$ cat src/rtl/tl_cntr.sv
// Two-road traffic-light controller: Moore FSM plus an 8-bit dwell counter.
// Define TL_ALLRED_EN to add all-red clearance states RA/RB after each yellow.
`timescale 1ns/1ps
module tl_cntr #(
  parameter int unsigned GREEN_MIN  = 4,
  parameter int unsigned GREEN_MAX  = 8,
  parameter int unsigned YELLOW_CYC = 2,
  parameter int unsigned ALLRED_CYC = 1
) (
  input  logic       clk,
  input  logic       reset_n,
  input  logic       Ta,
  input  logic       Tb,
  output logic [1:0] La,
  output logic [1:0] Lb,
  output logic [2:0] state
);

  typedef enum logic [2:0] {
    GA = 3'b000,
    YA = 3'b001,
    GB = 3'b010,
    YB = 3'b011,
    RA = 3'b100,
    RB = 3'b101
  } state_e;

  localparam logic [1:0] L_GREEN  = 2'b00;
  localparam logic [1:0] L_YELLOW = 2'b01;
  localparam logic [1:0] L_RED    = 2'b10;

  localparam logic [7:0] GMIN_LAST = 8'(GREEN_MIN - 1);
  localparam logic [7:0] GMAX_LAST = 8'(GREEN_MAX - 1);
  localparam logic [7:0] YEL_LAST  = 8'(YELLOW_CYC - 1);
`ifdef TL_ALLRED_EN
  localparam logic [7:0] AR_LAST   = 8'(ALLRED_CYC - 1);
`endif

  if (GREEN_MIN < 1 || GREEN_MIN > GREEN_MAX || GREEN_MAX > 255 ||
      YELLOW_CYC < 1 || ALLRED_CYC < 1) begin : g_bad_params
    $error("tl_cntr: illegal parameter combination");
  end

  // state_q is a plain vector so that unused codes are representable.
  logic [2:0] state_q;
  state_e     state_d;
  logic [7:0] cnt_q;
  logic [7:0] cnt_d;
  logic       is_green;

  always_ff @(posedge clk or negedge reset_n) begin
    if (!reset_n) begin
      state_q <= GA;
      cnt_q   <= '0;
    end else begin
      state_q <= state_d;
      cnt_q   <= cnt_d;
    end
  end

  always_comb begin
    state_d = GA;
    case (state_q)
      GA: state_d = (cnt_q >= GMIN_LAST && (!Ta || (Tb && cnt_q == GMAX_LAST))) ? YA : GA;
      GB: state_d = (cnt_q >= GMIN_LAST && (!Tb || (Ta && cnt_q == GMAX_LAST))) ? YB : GB;
`ifdef TL_ALLRED_EN
      YA: state_d = (cnt_q == YEL_LAST) ? RA : YA;
      YB: state_d = (cnt_q == YEL_LAST) ? RB : YB;
      RA: state_d = (cnt_q == AR_LAST) ? GB : RA;
      RB: state_d = (cnt_q == AR_LAST) ? GA : RB;
`else
      YA: state_d = (cnt_q == YEL_LAST) ? GB : YA;
      YB: state_d = (cnt_q == YEL_LAST) ? GA : YB;
`endif
      default: state_d = GA;
    endcase
  end

  // Saturation only matters in green; other states leave before overflow.
  always_comb begin
    is_green = (state_q == GA) || (state_q == GB);
    if (state_d != state_q) begin
      cnt_d = '0;
    end else if (is_green && cnt_q == GMAX_LAST) begin
      cnt_d = cnt_q;
    end else begin
      cnt_d = cnt_q + 8'd1;
    end
  end

  always_comb begin
    La = L_RED;
    Lb = L_RED;
    case (state_q)
      GA: La = L_GREEN;
      YA: La = L_YELLOW;
      GB: Lb = L_GREEN;
      YB: Lb = L_YELLOW;
      default: begin
        La = L_RED;
        Lb = L_RED;
      end
    endcase
  end

  assign state = state_q;

endmodule

$ cat config.mk
export PLATFORM = ihp-sg13g2
export DESIGN_NAME = tl_cntr
export DESIGN_NICKNAME = d
export VERILOG_FILES = /design/src/rtl/tl_cntr.sv
export SDC_FILE = /design/constraint.sdc
export NUM_CORES = 1
export LEC_CHECK = 0
export BUFFER_PORTS_ARGS = -buffer_cell sg13g2_buf_2
export CORE_AREA = 25 25 88 91
export CTS_CLUSTER_DIAMETER = 200
export DETAILED_ROUTE_END_ITERATION = 7
export DIE_AREA = 0 0 113 116
export PLACE_DENSITY = 0.57
export SYNTH_ARGS = -nofsm -noshare
export SYNTH_HDL_FRONTEND = slang
export SYNTH_SLANG_ARGS = --single-unit
$ cat constraint.sdc
create_clock -name clk -period 1.1 [get_ports clk]
set_input_delay 0.165 -clock clk [delete_from_list [all_inputs] [get_ports clk]]
set_output_delay 0.165 -clock clk [all_outputs]
set_load 0.05 [all_outputs]
==> results of run 1 <==
logic make-up after synthesis:
group                  Yosys count  share of synthesized area
AO/OA/AOI/OAI                   10                     0.0922
XOR/XNOR                         5                     0.0684
buffers and inverters            5                     0.0291
flip-flops                      10                      0.462
other                            1                    0.00684
AND/OR/NAND/NOR                 38                      0.342
sequential cells by signal (all words and copies together) (netlist names):
signal  cells
state       2
cnt_q       8
placed cells by master, fill, tap and decap left out, types with 3 or more instances in the layout:
cell type / synthesis / final
xor2_1: 3 / 3
a22oi_1: 4 / 4
nand2_1: 6 / 5
buf_1: 2 / 13
dfrbpq_2: 0 / 4
nor2_1: 8 / 7
a21oi_1: 5 / 3
or3_1: 3 / 3
dfrbpq_1: 10 / 6
nor3_1: 4 / 3
nor2b_1: 4 / 4
nor4_2: 2 / 3
buf_2: 0 / 13
where the power goes:
| part | switching (uW) | total (uW) | internal (uW) |
|---|---|---|---|
| logic | 14.0 | 20.1 | 6.00 |
| clock network | 81.3 | 146 | 64.6 |
| registers | 0 | 468 | 468 |
| total | 95.3 | 634 | 539 |
repair_timing:
action	CTS	global route
endpoints found under the setup margin	5	8
pin swaps	1	3
gates resized for setup	0	8
setup buffers	1	1
hold endpoints to repair	0	0
hold buffers	0	0
per-stage QoR:
step           utilization  total power (uW)  area (um^2)  cells  hold WS [ns]
6_report             0.325               634         1300     93         0.174
5_1_grt              0.325               656         1300     93         0.157
4_1_cts              0.314               635         1260     92         0.168
3_5_place_dp         0.303               495         1220     87         0.308
3_3_place_gp         0.303               494         1220     87         0.310
2_1_floorplan            -               484         1070     69         0.262
cell type report:
| class | count | area, um^2 |
|---|---|---|
| Clock buffer | 4 | 34.5 |
| Multi-Input combinational cell | 53 | 570 |
| Timing Repair Buffer | 22 | 178 |
| Fill cell | 276 | 2710 |
| Sequential cell | 10 | 497 |
| Inverter | 3 | 18.1 |
| Tie cell | 1 | 7.26 |
worst register-to-register path: stages (launching register included):
cell,delay (ns)
dfrbpq_2,0.20
or2_1,0.12
nor4_2,0.20
a21oi_2,0.12
nor4_2,0.13
buf_2,0.13
nor2_1,0.04
worst max-delay path by stage:
| stage | startpoint | end | slack, ns |
|---|---|---|---|
| 3_3_place_gp | cnt_q[3] | cnt_q[3] | -0.01 |
| 5_1_grt | cnt_q[2] | cnt_q[6] | -0.02 |
| 4_1_cts | cnt_q[2] | cnt_q[3] | 0.02 |
| 2_1_floorplan | cnt_q[4] | cnt_q[3] | 0.07 |
| 3_5_place_dp | cnt_q[3] | cnt_q[3] | -0.02 |
| 6_report | cnt_q[7] | cnt_q[5] | 0.05 |
per-layer routing:
metal   wire, um  share of wire  GRT usage
Metal2      1180           0.58     0.0643
Metal5         0              0          0
Metal3       825           0.41     0.0356
Metal4        15         0.0074          0
==> impl_metrics.yaml, run 1 <==
die:
  die_area_um2: 13100
  num_rows: 17
  coreArea_um2: 4010
  die_h_um: 116
  well_tap_count: 0
  ios: 11
  die_w_um: 113
  start_util: 0.265
layout:
  n_antenna_cell: 0
  layout-drive-gt1-share: 0.280
  syn2layout_area_growth_pct: 22.9
  nets: 98
timing:
  fanout_violations: 0
  finalHoldViolCount: 0
  skew_ns: 0.00431
  fin_setup_tns_ns: 0
  setup_viol: 0
  post-route-period-util: 0.956
  maxSlewViolCount: 0
  period_minus_slack_ns: 1.05
  postLayoutSetupSlackWorst_ns: 0.0489
  worst_pin_slew_ns: 0.251
  slew_headroom: 0.900
  fmax_mhz: 951
setup_path:
  crit_chain: "or2_1 -> nor4_2 -> a21oi_2 -> nor4_2 -> buf_2 -> nor2_1"
  worstSetupStartpointType: "flip-flop"
  setup.worst_path.class: "reg2reg"
  worstPathArrival_ns: 1.11
  crit-reg2reg-launch: "cnt_q[7]"
  worst-path-buf-inv: 1
  worstSetupEndpointType: "flip-flop"
  critPathTopFamily: "simple AND/OR/NAND/NOR gates"
  reg2reg_depth: 6
  cp_num_cells: 6
  path_max_fanout: 5
  cp_slowest_cell: "dfrbpq_2"
  rrSetupSlack_ns: 0.05
  crit_path_frequent_cell: "nor4_2"
  required_ns: 1.15
  r2r_end: "cnt_q[5]"
  max_stage_delay_ns: 0.20
outcome:
  status: "finished clean"
synthesis:
  synth-warning-count: 1
  synth.distinct_cells: 22
  synth.most_common_cell: "dfrbpq_1"
  synthTopCellsByCount: "dfrbpq_1 (10), nor2_1 (8), nand2_1 (6)"
  ys_ff_latch: 10
  synth_top_cell_by_area: "dfrbpq_1"
  synth_area_leaders: "dfrbpq_1 (46%), nor2_1 (5.5%), a21oi_1 (4.3%)"
  ys_seq_area_frac: 0.462
  yosys_most_used_dff: "dfrbpq_1"
  synth_top_area_frac: 0.462
  syn_avg_cell_area_um2: 15.4
  netlist_area_um2: 1060
  syn-num-nets: 73
  synth_cells: 69
min_path:
  hold_class: "in2async"
routing:
  ant_nets: 0
  drt_iter0_markers: 104
  dr_total_vias: 528
  wirelength_um: 2030
  first_pass_iters: 2
  viasPerCell: 5.68
  wire_per_inst_um: 21.8
  drcViolationCount: 0
cts:
  path_clk_slew_ns: 0.06
  clk_latency_ns: 0.16
  cts_max_path_buffers: 2
  ctsRootBufferMaster: "buf_2"
  htreeDepth: 1
  cts_sinks: 10
  numCtsBuffers: 3
  cts_tree: "done"
grt:
  grt_max_degree: 9
  grt_pass1_vias: 541
  grt_use_total: 0.0243
  grt_pass1_wl_um: 3380
  antenna_found_initial: 0
  gr-total-overflow: 0
placement:
  hpwl_um: 1620
  dpl_worst_slack_ns: -0.0179
  routabilityCongestion: 0.472
  io_buffers: 9
power_and_ir_drop:
  irDropWorstVdd_uv: 2570
  p_leak_uw: 0.173
  power_density_nw_per_um2: 486
job:
  maxCapViolations: 0
(Power assumes the default switching activity.)
==> run 2: changes to the inputs <==
--- a/config.mk
+++ b/config.mk
@@ -6,11 +6,13 @@
 export NUM_CORES = 1
 export LEC_CHECK = 0
 export BUFFER_PORTS_ARGS = -buffer_cell sg13g2_buf_2
+export CELL_PAD_IN_SITES_DETAIL_PLACEMENT = 1
+export CELL_PAD_IN_SITES_GLOBAL_PLACEMENT = 1
 export CORE_AREA = 25 25 88 91
 export CTS_CLUSTER_DIAMETER = 200
 export DETAILED_ROUTE_END_ITERATION = 7
 export DIE_AREA = 0 0 113 116
-export PLACE_DENSITY = 0.57
+export PLACE_DENSITY = 0.65
 export SYNTH_ARGS = -nofsm -noshare
 export SYNTH_HDL_FRONTEND = slang
 export SYNTH_SLANG_ARGS = --single-unit
==> constraint.sdc (replaced) <==
create_clock -name clk -period 1.3 [get_ports clk]
set_input_delay 0.195 -clock clk [delete_from_list [all_inputs] [get_ports clk]]
set_output_delay 0.195 -clock clk [all_outputs]
set_load 0.05 [all_outputs]
==> run 2 against run 1 <==
Compared with the run above: first-iteration DRC count fell by 70%; flip-flop and latch count is the same; critical path depth is 1 lower; maximum frequency decreased by 9.6%; register-to-register slack gained 0.09 ns; power down 18%; critical endpoint is now cnt_q[3].
==> impl_metrics.yaml, run 2 (synthesis gave the netlist of run 1 again) <==
timing:
  maxSlewViolCount: 0
  slew_headroom: 0.900
  rsz0062_at_grt: "no"
  period_minus_slack_ns: 1.16
  fmax_mhz: 860
  postLayoutSetupSlackWorst_ns: 0.138
  fanout_violations: 0
  finalHoldViolCount: 0
  fin_setup_tns_ns: 0
  skew_ns: 0.00131
  worst_pin_slew_ns: 0.252
  setup_viol: 0
  post-route-period-util: 0.894
min_path:
  hold_class: "in2async"
job:
  maxCapViolations: 0
power_and_ir_drop:
  fin_total_pwr_uw: 517
  irDropWorstVdd_uv: 2420
  p_leak_uw: 0.171
  power_density_nw_per_um2: 442
grt:
  grt_pass1_wl_um: 3110
  grt_use_total: 0.0212
  grt_max_degree: 9
  grt_pass1_vias: 513
  antenna_found_initial: 0
  gr-total-overflow: 0
cts:
  htreeDepth: 1
  clk_latency_ns: 0.15
  cts_setup_buffers: 0
  ctsRootBufferMaster: "buf_2"
  cts_sinks: 10
  cts_max_path_buffers: 2
  cts_hold_buf: 0
  cts_resized: 0
  path_clk_slew_ns: 0.06
  cts_tree: "done"
  numCtsBuffers: 3
setup_path:
  worstSetupStartpointType: "flip-flop"
  worstPathArrival_ns: 1.20
  crit_path_frequent_cell: "nor4_2"
  worst-path-buf-inv: 0
  critPathTopFamily: "simple AND/OR/NAND/NOR gates"
  required_ns: 1.33
  worstSetupEndpointType: "flip-flop"
  cp_slowest_cell: "nor4_2"
  crit_chain: "or2_1 -> nor4_2 -> a21oi_1 -> nor4_2 -> nor3_1"
  reg2reg_depth: 5
  path_max_fanout: 6
  setup.worst_path.class: "reg2reg"
  max_stage_delay_ns: 0.26
  cp_num_cells: 5
routing:
  ant_nets: 0
  wire_per_inst_um: 22.6
  routed-wl-metal3_um: 745
  dr_total_vias: 468
  drt_iter0_markers: 31
  wl_metal4_um: 10
  wl_metal2_um: 1080
  drcViolationCount: 0
  first_pass_iters: 3
  wirelength_um: 1830
  viasPerCell: 5.78
placement:
  dpl_worst_slack_ns: 0.135
  routabilityCongestion: 0.485
  io_buffers: 9
  placed_area_um2: 1140
  hpwl_um: 1540
die:
  start_util: 0.265
  num_rows: 17
  ios: 11
  die_area_um2: 13100
  coreArea_um2: 4010
  die_w_um: 113
  well_tap_count: 0
  die_h_um: 116
layout:
  multiInputGateArea_um2: 533
  layout.cells.most_common_list: "buf_2 (12), dfrbpq_1 (10), nor2_1 (8), nand2_1 (6), a21oi_1 (5)"
  layout-drive-gt1-share: 0.173
  n_fill_cell: 311
  nets: 87
  syn2layout_area_growth_pct: 10.3
  n_antenna_cell: 0
  largest_reg_flops: 8
  regMostFlops: "cnt_q"
  final_common_cell: "buf_2"
  stdcell_area_um2: 1170
  regArea_um2: 490
outcome:
  status: "finished clean"
## run 2: cell types whose count changed in the layout (fill, tap and decap cells not counted), moves of 2 or more
cell      before  now
a21oi_1        3    5
dfrbpq_1       6   10
dfrbpq_2       4    0
buf_1         13    2
a21oi_2        2    0
## run 2: power breakdown
group	internal [uW]	switching, uW
clock network	45.8	59.0
registers	396	0
logic	4.93	11.0
total	447	69.9
## run 2: cell type report
cell class,count,share of cell area
clock buffer,3,0.0233
tie,1,0.00620
inverter,3,0.0140
sequential,10,0.419
timing repair buffer,11,0.0822
multi-input combinational,53,0.456
## run 2: layer usage
layer,global-route usage,share of wire
Metal5,0,0
Metal4,0,0.0055
Metal3,0.0347,0.41
Metal2,0.0517,0.59
## run 2: path summary, 6_finish.rpt
path / slack, ns / start / endpoint
setup / recovery: 0.14 / cnt_q[4] / cnt_q[3]
hold / removal: 0.23 / reset_n / cnt_q[7]
setup reg to reg: 0.14 / cnt_q[4] / cnt_q[3]
hold reg to reg: 0.32 / cnt_q[3] / cnt_q[3]
max in group asynchronous: 0.81 / reset_n / state[1]
min in group clk: 0.32 / cnt_q[3] / cnt_q[3]
## run 2: through the flow
step	instances	utilization	hold WS [ns]
finish	81	0.292	0.225
global route	81	0.292	0.215
global placement	78	0.285	0.304
detailed placement	78	0.285	0.308
floorplan	69	-	0.281
CTS	81	0.292	0.220
